**config.mk**
```make
export PLATFORM = asap7
export DESIGN_NAME = regfile_2r1w_sb
export DESIGN_NICKNAME = d
export VERILOG_FILES = /design/src/rtl/regfile_pkg.sv /design/src/rtl/regfile_read_port.sv /design/src/rtl/regfile_2r1w_sb.sv
export SDC_FILE = /design/constraint.sdc
export NUM_CORES = 1
export LEC_CHECK = 0
export ABC_AREA = 0
export BUFFER_PORTS_ARGS = -buffer_cell BUFx2_ASAP7_75t_R
export CAP_MARGIN = 20
export CORE_UTILIZATION = 45
export CORNER = TC
export DETAILED_ROUTE_END_ITERATION = 10
export PLACE_DENSITY = 0.72
export REMOVE_ABC_BUFFERS = 1
export SLEW_MARGIN = 30
export SYNTH_ARGS = -nofsm -noshare
export SYNTH_HDL_FRONTEND = slang
export SYNTH_HIERARCHICAL = 1
export SYNTH_MINIMUM_KEEP_SIZE = 0
export SYNTH_SLANG_ARGS = --single-unit
```
**constraint.sdc**
```tcl
# times in ps, capacitances in fF
create_clock -name clk -period 230 [get_ports clk]
set_input_delay 46 -clock clk [delete_from_list [all_inputs] [get_ports clk]]
set_output_delay 46 -clock clk [all_outputs]
set_load 3 [all_outputs]
```
**src/rtl/regfile_pkg.sv**
```systemverilog
// Shared defaults, types and address helpers for the 2-read/1-write register file.
package regfile_pkg;

  localparam int unsigned RF_DATA_W   = 16;
  localparam int unsigned RF_NUM_REGS = 8;

  typedef logic [$clog2(RF_NUM_REGS)-1:0] rf_addr_t;
  typedef logic [RF_DATA_W-1:0]           rf_data_t;

  // True when addr names a real entry; only matters for non-power-of-two sizes.
  function automatic logic rf_in_range(input int unsigned addr, input int unsigned num_regs);
    return addr < num_regs;
  endfunction

endpackage

```
**src/rtl/regfile_read_port.sv**
```systemverilog
// One registered read port: effective busy/data selection plus output registers.
// Build option REGFILE_BYPASS_EN forwards a same-cycle write to the read.
module regfile_read_port
  import regfile_pkg::*;
#(
  parameter int unsigned DATA_W   = RF_DATA_W,
  parameter int unsigned NUM_REGS = RF_NUM_REGS,
  parameter int unsigned ADDR_W   = $clog2(NUM_REGS),
  parameter int unsigned ZERO_R0  = 0
) (
  input  logic                             clk,
  input  logic                             reset,
  input  logic                             rd_en,
  input  logic [ADDR_W-1:0]                rd_addr,
  input  logic [NUM_REGS-1:0][DATA_W-1:0]  regs,
  input  logic [NUM_REGS-1:0]              busy,
  input  logic                             wr_en,
  input  logic [ADDR_W-1:0]                wr_addr,
  input  logic [DATA_W-1:0]                wr_data,
  output logic [DATA_W-1:0]                rd_data,
  output logic                             rd_valid
);

  logic              in_range;
  logic              is_zero;
  logic [DATA_W-1:0] data_eff;
  logic              busy_eff;
  logic [DATA_W-1:0] rd_data_p1;
  logic              vld_p1;

  assign in_range = rf_in_range(32'(rd_addr), NUM_REGS);
  assign is_zero  = (ZERO_R0 != 0) && (rd_addr == '0);

  // Out-of-range reads look permanently busy so they never validate.
  always_comb begin
    data_eff = '0;
    busy_eff = 1'b1;
    if (in_range) begin
      data_eff = regs[rd_addr];
      busy_eff = busy[rd_addr];
    end
`ifdef REGFILE_BYPASS_EN
    if (in_range && wr_en && (wr_addr == rd_addr)) begin
      data_eff = wr_data;
      busy_eff = 1'b0;
    end
`endif
    if (is_zero) begin
      data_eff = '0;
      busy_eff = 1'b0;
    end
  end

`ifndef REGFILE_BYPASS_EN
  logic unused_wr;
  assign unused_wr = ^{wr_en, wr_addr, wr_data};
`endif

  // Stage p1: registered read result
  always_ff @(posedge clk) begin
    if (reset) begin
      rd_data_p1 <= '0;
      vld_p1     <= 1'b0;
    end else begin
      vld_p1 <= rd_en & ~busy_eff;
      if (rd_en) rd_data_p1 <= data_eff;
    end
  end

  assign rd_data  = rd_data_p1;
  assign rd_valid = vld_p1;

endmodule

```
**src/rtl/regfile_2r1w_sb.sv**
```systemverilog
// Register file with two registered read ports, one write port and a busy scoreboard.
// Build option REGFILE_BYPASS_EN enables write-to-read forwarding in the read ports.
module regfile_2r1w_sb
  import regfile_pkg::*;
#(
  parameter int unsigned DATA_W   = RF_DATA_W,
  parameter int unsigned NUM_REGS = RF_NUM_REGS,
  parameter int unsigned ADDR_W   = $clog2(NUM_REGS),
  parameter int unsigned ZERO_R0  = 0
) (
  input  logic                clk,
  input  logic                reset,
  input  logic                wr_en,
  input  logic [ADDR_W-1:0]   wr_addr,
  input  logic [DATA_W-1:0]   wr_data,
  input  logic                lock_en,
  input  logic [ADDR_W-1:0]   lock_addr,
  input  logic                rd0_en,
  input  logic [ADDR_W-1:0]   rd0_addr,
  output logic [DATA_W-1:0]   rd0_data,
  output logic                rd0_valid,
  input  logic                rd1_en,
  input  logic [ADDR_W-1:0]   rd1_addr,
  output logic [DATA_W-1:0]   rd1_data,
  output logic                rd1_valid,
  output logic [NUM_REGS-1:0] busy
);

  logic [NUM_REGS-1:0][DATA_W-1:0] regs_q;
  logic [NUM_REGS-1:0]             busy_q;
  logic                            wr_ok;
  logic                            lock_ok;

  logic [1:0]             rd_en_v;
  logic [1:0][ADDR_W-1:0] rd_addr_v;
  logic [1:0][DATA_W-1:0] rd_data_v;
  logic [1:0]             rd_valid_v;

  // With ZERO_R0, entry 0 is hard-wired: writes and locks to it are dropped.
  assign wr_ok   = wr_en && rf_in_range(32'(wr_addr), NUM_REGS) &&
                   !((ZERO_R0 != 0) && (wr_addr == '0));
  assign lock_ok = lock_en && rf_in_range(32'(lock_addr), NUM_REGS) &&
                   !((ZERO_R0 != 0) && (lock_addr == '0));

  // Lock is applied after the write so a same-address lock keeps the entry busy.
  always_ff @(posedge clk) begin
    if (reset) begin
      regs_q <= '0;
      busy_q <= '0;
    end else begin
      if (wr_ok) begin
        regs_q[wr_addr] <= wr_data;
        busy_q[wr_addr] <= 1'b0;
      end
      if (lock_ok) busy_q[lock_addr] <= 1'b1;
    end
  end

  assign busy = busy_q;

  assign rd_en_v   = {rd1_en, rd0_en};
  assign rd_addr_v = {rd1_addr, rd0_addr};

  for (genvar p = 0; p < 2; p++) begin : g_rd
    regfile_read_port #(
      .DATA_W   (DATA_W),
      .NUM_REGS (NUM_REGS),
      .ADDR_W   (ADDR_W),
      .ZERO_R0  (ZERO_R0)
    ) u_port (
      .clk      (clk),
      .reset    (reset),
      .rd_en    (rd_en_v[p]),
      .rd_addr  (rd_addr_v[p]),
      .regs     (regs_q),
      .busy     (busy_q),
      .wr_en    (wr_en),
      .wr_addr  (wr_addr),
      .wr_data  (wr_data),
      .rd_data  (rd_data_v[p]),
      .rd_valid (rd_valid_v[p])
    );
  end

  assign rd0_data  = rd_data_v[0];
  assign rd0_valid = rd_valid_v[0];
  assign rd1_data  = rd_data_v[1];
  assign rd1_valid = rd_valid_v[1];

endmodule
```
==> metrics.cfg, run 1 <==
[outcome]
status=finished, violations left
violations=setup timing

[setup_path]
crit_family=flip-flops
reg2reg_setup_slack_ps=13
cp_data_arrival_time_ps=184
r2r_start=busy[6]$_SDFF_PP0_
path_buf_inv=2
critical_path.max_stage_delay_ps=61
crit_slowest_cell=DFFHQNx1
cp_cell_sequence=INVx2 > BUFx6f
cp.required_ps=184
critPathMaxFanout=2
cp-start-kind=register
crit_type=reg2out
critPathCaptureType=primary output
reg2reg_depth=8
r2r-end=g_rd[1].u_port/rd_valid$_SDFF_PP0_

[sta]
setup_viol=1
finalWorstSetupSlack_ps=-0.0528
slew_headroom=0.703
max_freq_mhz=4350
fin_skew_ps=5.63
setup_tns_ps=-0.0528
worst_pin_slew_ps=95.0
period_share=1.00
rsz0062_at_grt=true
drv_slew=0
layout_min_cycle_time_ps=230
hold_viol_final=0
hold_slack_ps=3.61

[placement]
numPlacedInstances=1458
portBuffers=75
dp_hpwl_um=2490
gp_congestion=0.589
post-place-ws_ps=-24.6

[die]
die_w_um=20.0
start_util=0.455
num_rows=66
die-area_um2=398
coreArea_um2=319
boundaryPins=76
die_height_um=20.0

[global_routing]
grt_pass1_vias=10400
grt_pass1_wl_um=5750
grt_max_degree=67
grt-ovfl-total=0
grtUsageTotal=0.115

[routing]
drt_iter0_markers=285
wl_m3_um=2010
m4_length_um=459
wl_per_cell_um=2.55
routed-via-count=12200
postRouteAntennaNets=0
drt-m2-wl_um=1300
viasPerCell=8.07
drt_pass1_iterations=6
drt-total-wl_um=3870
drc_errors=0

[clocking]
cts_max_path_buffers=2
htreeDepth=4
cts_made_buffers=17
clkLatencyLatePin_ps=87
clkTransAtPathRegs_ps=20
cts_tree=done
cts.sinks=170
cts-root-buf=BUFx4

[power_and_ir_drop]
power_density_nw_per_um2=13000
p_sw_uw=628
p_leak_uw=0.156
switching_share=0.294
clockPowerShare=0.369
combPwrFrac=0.193
ir_drop_uv=5180
intPower_uw=1510
p_seq_frac=0.439

[job]
cap_violations=0

[logic_synthesis]
ys_ff_latch=170
syn_inst=1280
seq_area_frac_synth=0.342
synth_area_per_cell_um2=0.113
synth_area_um2=145
synth.distinct_cells=25
ys_warn_count=34

[hold_path]
worstHoldPathCells=3
whs_endpoint=g_rd[1].u_port/rd_data[13]$_SDFFE_PP0P_
min_from=rd1_en
min_path_type=in2reg

[finish]
fin_cells=1517
drive_gt1_frac=0.375
layout.nets=1406
nFillCells=1674
n_antenna_cell=0
area_delta_synth_final_pct=13.4

==> state kept, by name, summed over array words and instances, names as in the netlist <==
name,flops
regs_q,128
busy,8
g_rd.u_port/rd_valid,2
g_rd.u_port/rd_data,32
==> metal layers <==
layer  part of all wire  global-route usage  vias up
M5                0.024              0.0258        0
M3                 0.52               0.250      977
M4                 0.12              0.0253       99
M6                    0                   0        0
M1                    -                   -     4559
M2                 0.34               0.251     6601
M7                    0                   0        -
==> how the worst max path moves through the flow <==
stage / start / endpoint / slack [ps] / cells after the start
floorplan: reset / regs_q[0]$_SDFFE_PP0P_ / -110 / 2
global placement: rd1_addr[2] / g_rd[1].u_port/rd_data[10]$_SDFFE_PP0P_ / -22 / 6
detailed placement: rd1_addr[2] / g_rd[1].u_port/rd_data[10]$_SDFFE_PP0P_ / -25 / 6
CTS: g_rd[1].u_port/rd_data[8]$_SDFFE_PP0P_ / rd1_data[8] / -2 / 2
global route: g_rd[1].u_port/rd_data[11]$_SDFFE_PP0P_ / rd1_data[11] / -8 / 2
finish: busy[7]$_SDFF_PP0_ / busy[7] / -0.05 / 2
==> power groups by stage <==
stage	registers (uW)	logic (uW)	clock network (uW)
detailed placement	970	391	0
CTS	939	397	786
global route	938	425	819
finish	938	411	788
global placement	969	388	0
floorplan	967	233	0
==> worst reg2reg max path, stage by stage (launching register included) <==
cell	delay, ps
DFFHQNx1	59
INVx2	13
BUFx3	19
BUFx3	16
BUFx3	18
INVx1	8
OA211x2	24
OR3x1	16
AND4x1	30
==> kinds of logic (layout without fill, tap and decap cells) <==
group	after synthesis	in the layout	share of synthesized area
flip-flops	170	170	0.342
AND/OR/NAND/NOR	339	339	0.226
AO/OA/AOI/OAI	336	336	0.264
buffers and inverters	435	540	0.168
==> cell type report <==
cell class                      instances  area, um2  share of cell area
Multi-Input combinational cell        675       71.1               0.432
Inverter                              323       14.4              0.0876
Sequential cell                       170       49.6               0.302
Clock inverter                         11       2.03              0.0123
Tap cell                              132       3.85              0.0234
Timing Repair Buffer                  185       19.3               0.117
Clock buffer                           21       4.16              0.0253
==> cell usage after synthesis, drive strengths merged <==
library cell,count,share of area
OR5,35,0.028
BUF,112,0.069
OR3,34,0.021
OR4,101,0.071
DFFHQN,170,0.34
NOR2,5,0.0050
AND4,9,0.0065
OR2,9,0.0060
AO21,32,0.019
INV,323,0.098
NAND2,141,0.086
OA211,263,0.21
OAI21,8,0.0064
AOI21,32,0.026
OAI22,1,0.0010
AND2,5,0.0030
==> layout by cell type (no fill, tap or decap), types with 19 or more instances in the layout <==
cell      instances
AOI21x1          32
BUFx10           19
BUFx3            89
OR4x1           101
OR3x1            34
NAND2x1         139
DFFHQNx1        170
BUFx6f           48
OA211x2         263
BUFx2            46
INVx1           307
OR5x1            35
AO21x1           32
==> through the flow <==
step | cell area, um2 | util | power [uW]
after floorplan | 135 | - | 1200
after global placement | 155 | 0.486 | 1360
after detailed placement | 155 | 0.486 | 1360
after CTS | 162 | 0.510 | 2120
after global routing | 164 | 0.516 | 2180
final | 164 | 0.516 | 2140
==> timing repair <==
item | CTS | global route
hold endpoints to repair | 9 | 1
hold buffers | 6 | 1
setup buffers | 9 | 11
pin swaps | 0 | 0
endpoints found under the setup margin | 13 | 39
resized for setup | 16 | 38
Note: power is estimated with default switching activity, not from simulation.
==> inputs of run 2 (changes only) <==
--- a/config.mk
+++ b/config.mk
@@ -6,12 +6,12 @@
 export NUM_CORES = 1
 export LEC_CHECK = 0
 export ABC_AREA = 0
-export BUFFER_PORTS_ARGS = -buffer_cell BUFx2_ASAP7_75t_R
 export CAP_MARGIN = 20
 export CORE_UTILIZATION = 45
 export CORNER = TC
 export DETAILED_ROUTE_END_ITERATION = 10
-export PLACE_DENSITY = 0.72
+export DONT_BUFFER_PORTS = 1
+export PLACE_DENSITY = 0.7
 export REMOVE_ABC_BUFFERS = 1
 export SLEW_MARGIN = 30
 export SYNTH_ARGS = -nofsm -noshare
==> run 2 against run 1 <==
Compared with the run above:
- critical path type unchanged
- worst hold slack improved by 0.30 ps
- sequential power about the same
- largest power group unchanged
- the flow now finishes without violations
- sequential cell count unchanged
- routed wire length about the same
- combinational power decreased by 19%
- via count decreased by 3.6%
- register-to-register slack about the same
- die area unchanged
==> metrics.cfg, run 2 (synthesis results as in run 1) <==
[setup_path]
critPathCaptureType=primary output
cp_data_arrival_time_ps=176  ; -8 ps
crit_slowest_cell=DFFHQNx1
crit_type=reg2out
critPathMaxFanout=2  ; unchanged
critical_path.max_stage_delay_ps=62  ; about the same
crit_family=flip-flops
startpoint=g_rd[0].u_port/rd_data[4]$_SDFFE_PP0P_
cp.required_ps=184  ; about the same
cp_cell_sequence=INVx1
cp-start-kind=register
path_buf_inv=1  ; -1
r2r_start=regs_q[29]$_SDFFE_PP0P_

[routing]
viasPerCell=8.31  ; +3.0%
drt_iter0_markers=296  ; +3.9%
wl_per_cell_um=2.72  ; +6.7%
routed-via-count=11800  ; -3.6%
drt-m2-wl_um=1390  ; +6.7%
drc_errors=0  ; unchanged
drt_pass1_iterations=4  ; -2
postRouteAntennaNets=0  ; unchanged
drt-total-wl_um=3860  ; about the same
m4_length_um=446  ; -2.8%
wl_m3_um=1940  ; -3.4%

[clocking]
postCtsSetupRepairBufs=0  ; -9
cts-root-buf=BUFx4
clkLatencyLatePin_ps=87  ; about the same
cts_made_buffers=17  ; unchanged
cts_max_path_buffers=2  ; unchanged
clkTransAtPathRegs_ps=17  ; -3 ps
htreeDepth=4  ; unchanged
cts_tree=done
cts.sinks=170  ; unchanged

[finish]
regArea_um2=49.6  ; unchanged
regMostFlops=regs_q
layout_common_cells=INVx1 (314), OA211x2 (263), DFFHQNx1 (170)
layout.nets=1311  ; -6.8%
layout_commonest_cell=INVx1
multiInputGateArea_um2=71.1  ; unchanged
nFillCells=1654  ; -1.2%
n_antenna_cell=0  ; unchanged
drive_gt1_frac=0.322  ; -0.0525
largest_register_ffs=128  ; unchanged
postLayoutCellArea_um2=154  ; -6.5%
area_delta_synth_final_pct=5.94

[sta]
worst_pin_slew_ps=200  ; +105 ps
max_freq_mhz=4500  ; +3.5%
fin_skew_ps=5.88  ; +0.245 ps
finalWorstSetupSlack_ps=7.77  ; +7.83 ps
rsz0062_at_grt=false
setup_viol=0  ; -1
period_share=0.966  ; -0.0340
drv_slew=0  ; unchanged
hold_viol_final=0  ; unchanged
layout_min_cycle_time_ps=222  ; -7.83 ps
slew_headroom=0.374  ; -0.329

[power_and_ir_drop]
clockPowerShare=0.421  ; +0.052
combPwrFrac=0.151  ; -0.042
intPower_uw=1620  ; +7.2%
p_sw_uw=573  ; -8.7%
ir_drop_uv=5000  ; -3.5%
p_seq_frac=0.428  ; -0.011
switching_share=0.261  ; -0.0321
power_density_nw_per_um2=14300  ; +9.7%
p_leak_uw=0.139  ; -11%

[die]
die_height_um=20.0  ; unchanged
coreArea_um2=319  ; unchanged
boundaryPins=76  ; unchanged
die_w_um=20.0  ; unchanged
num_rows=66  ; unchanged
die-area_um2=398  ; unchanged
start_util=0.455  ; unchanged

[hold_path]
min_path_type=in2reg
min_from=wr_addr[2]

[job]
cap_violations=0  ; unchanged

[global_routing]
grtUsageTotal=0.113  ; -0.00114
grtUsagem2=0.261  ; +0.00995
grt_pass1_wl_um=5650  ; -1.7%
grt_max_degree=77  ; +15%
gr-usage-m3=0.240  ; -0.0103
grt_pass1_vias=9945  ; -4.7%
top_usage_layer=M2
grtUsagem4=0.0246  ; -0.000676
grt-ovfl-total=0  ; unchanged

[placement]
placed_area_um2=144  ; -7.3%
dp_hpwl_um=2300  ; -7.7%
gp_congestion=0.584  ; -0.87%
post-place-ws_ps=-15.0  ; +9.55 ps
portBuffers=0  ; -100%

[outcome]
status=completed

[run 2: cell types whose count changed in the layout (fill, tap and decap cells not counted), sizes merged]
cell / delta
BUF: -93
CKINVDC: -4
[run 2: cell type report]
class,count,area share
repair buffers,90,0.0542
well taps,132,0.0251
multi-input cells,675,0.463
inverters,323,0.0931
flip-flops and latches,170,0.323
clock buffers,23,0.0375
clock inverters,7,0.00465
[run 2: worst paths after layout]
path	cells past startpoint	to	slack, ps
min	2	regs_q[41]$_SDFFE_PP0P_	4
min reg2reg	2	g_rd[1].u_port/rd_data[14]$_SDFFE_PP0P_	67
max reg2reg	6	g_rd[1].u_port/rd_data[13]$_SDFFE_PP0P_	14
max	1	rd0_data[4]	8
[run 2: timing repair]
action	in CTS	in global routing
endpoints found under the hold margin	170	18
hold buffers	43	6
setup endpoints to repair	0	1
resized for setup	0	1
[run 2: routing by layer]
layer | up-vias | share of wire
M7 | - | 0
M6 | 0 | 0
M5 | 0 | 0.022
M4 | 92 | 0.12
M3 | 980 | 0.50
M2 | 6357 | 0.36
M1 | 4367 | -
[run 2: metrics by stage]
stage               hold slack [ps]  TNS (ps)  power [uW]  cells   util
global route                   2.49         0        2230   1420  0.482
CTS                         0.00116         0        2180   1414  0.481
finish                         3.91         0        2190   1420  0.482
floorplan                      42.5    -15510        1200   1168      -
detailed placement             46.6      -182        1260   1341  0.451
global placement               46.2     -77.2        1260   1341  0.451
[run 2: power by group through the flow]
stage / sequential (uW) / combinational (uW) / clock, uW
after floorplan: 967 / 233 / 0
after global routing: 939 / 343 / 946
after global placement: 969 / 286 / 0
final: 939 / 331 / 923
after CTS: 940 / 324 / 921
after detailed placement: 970 / 288 / 0
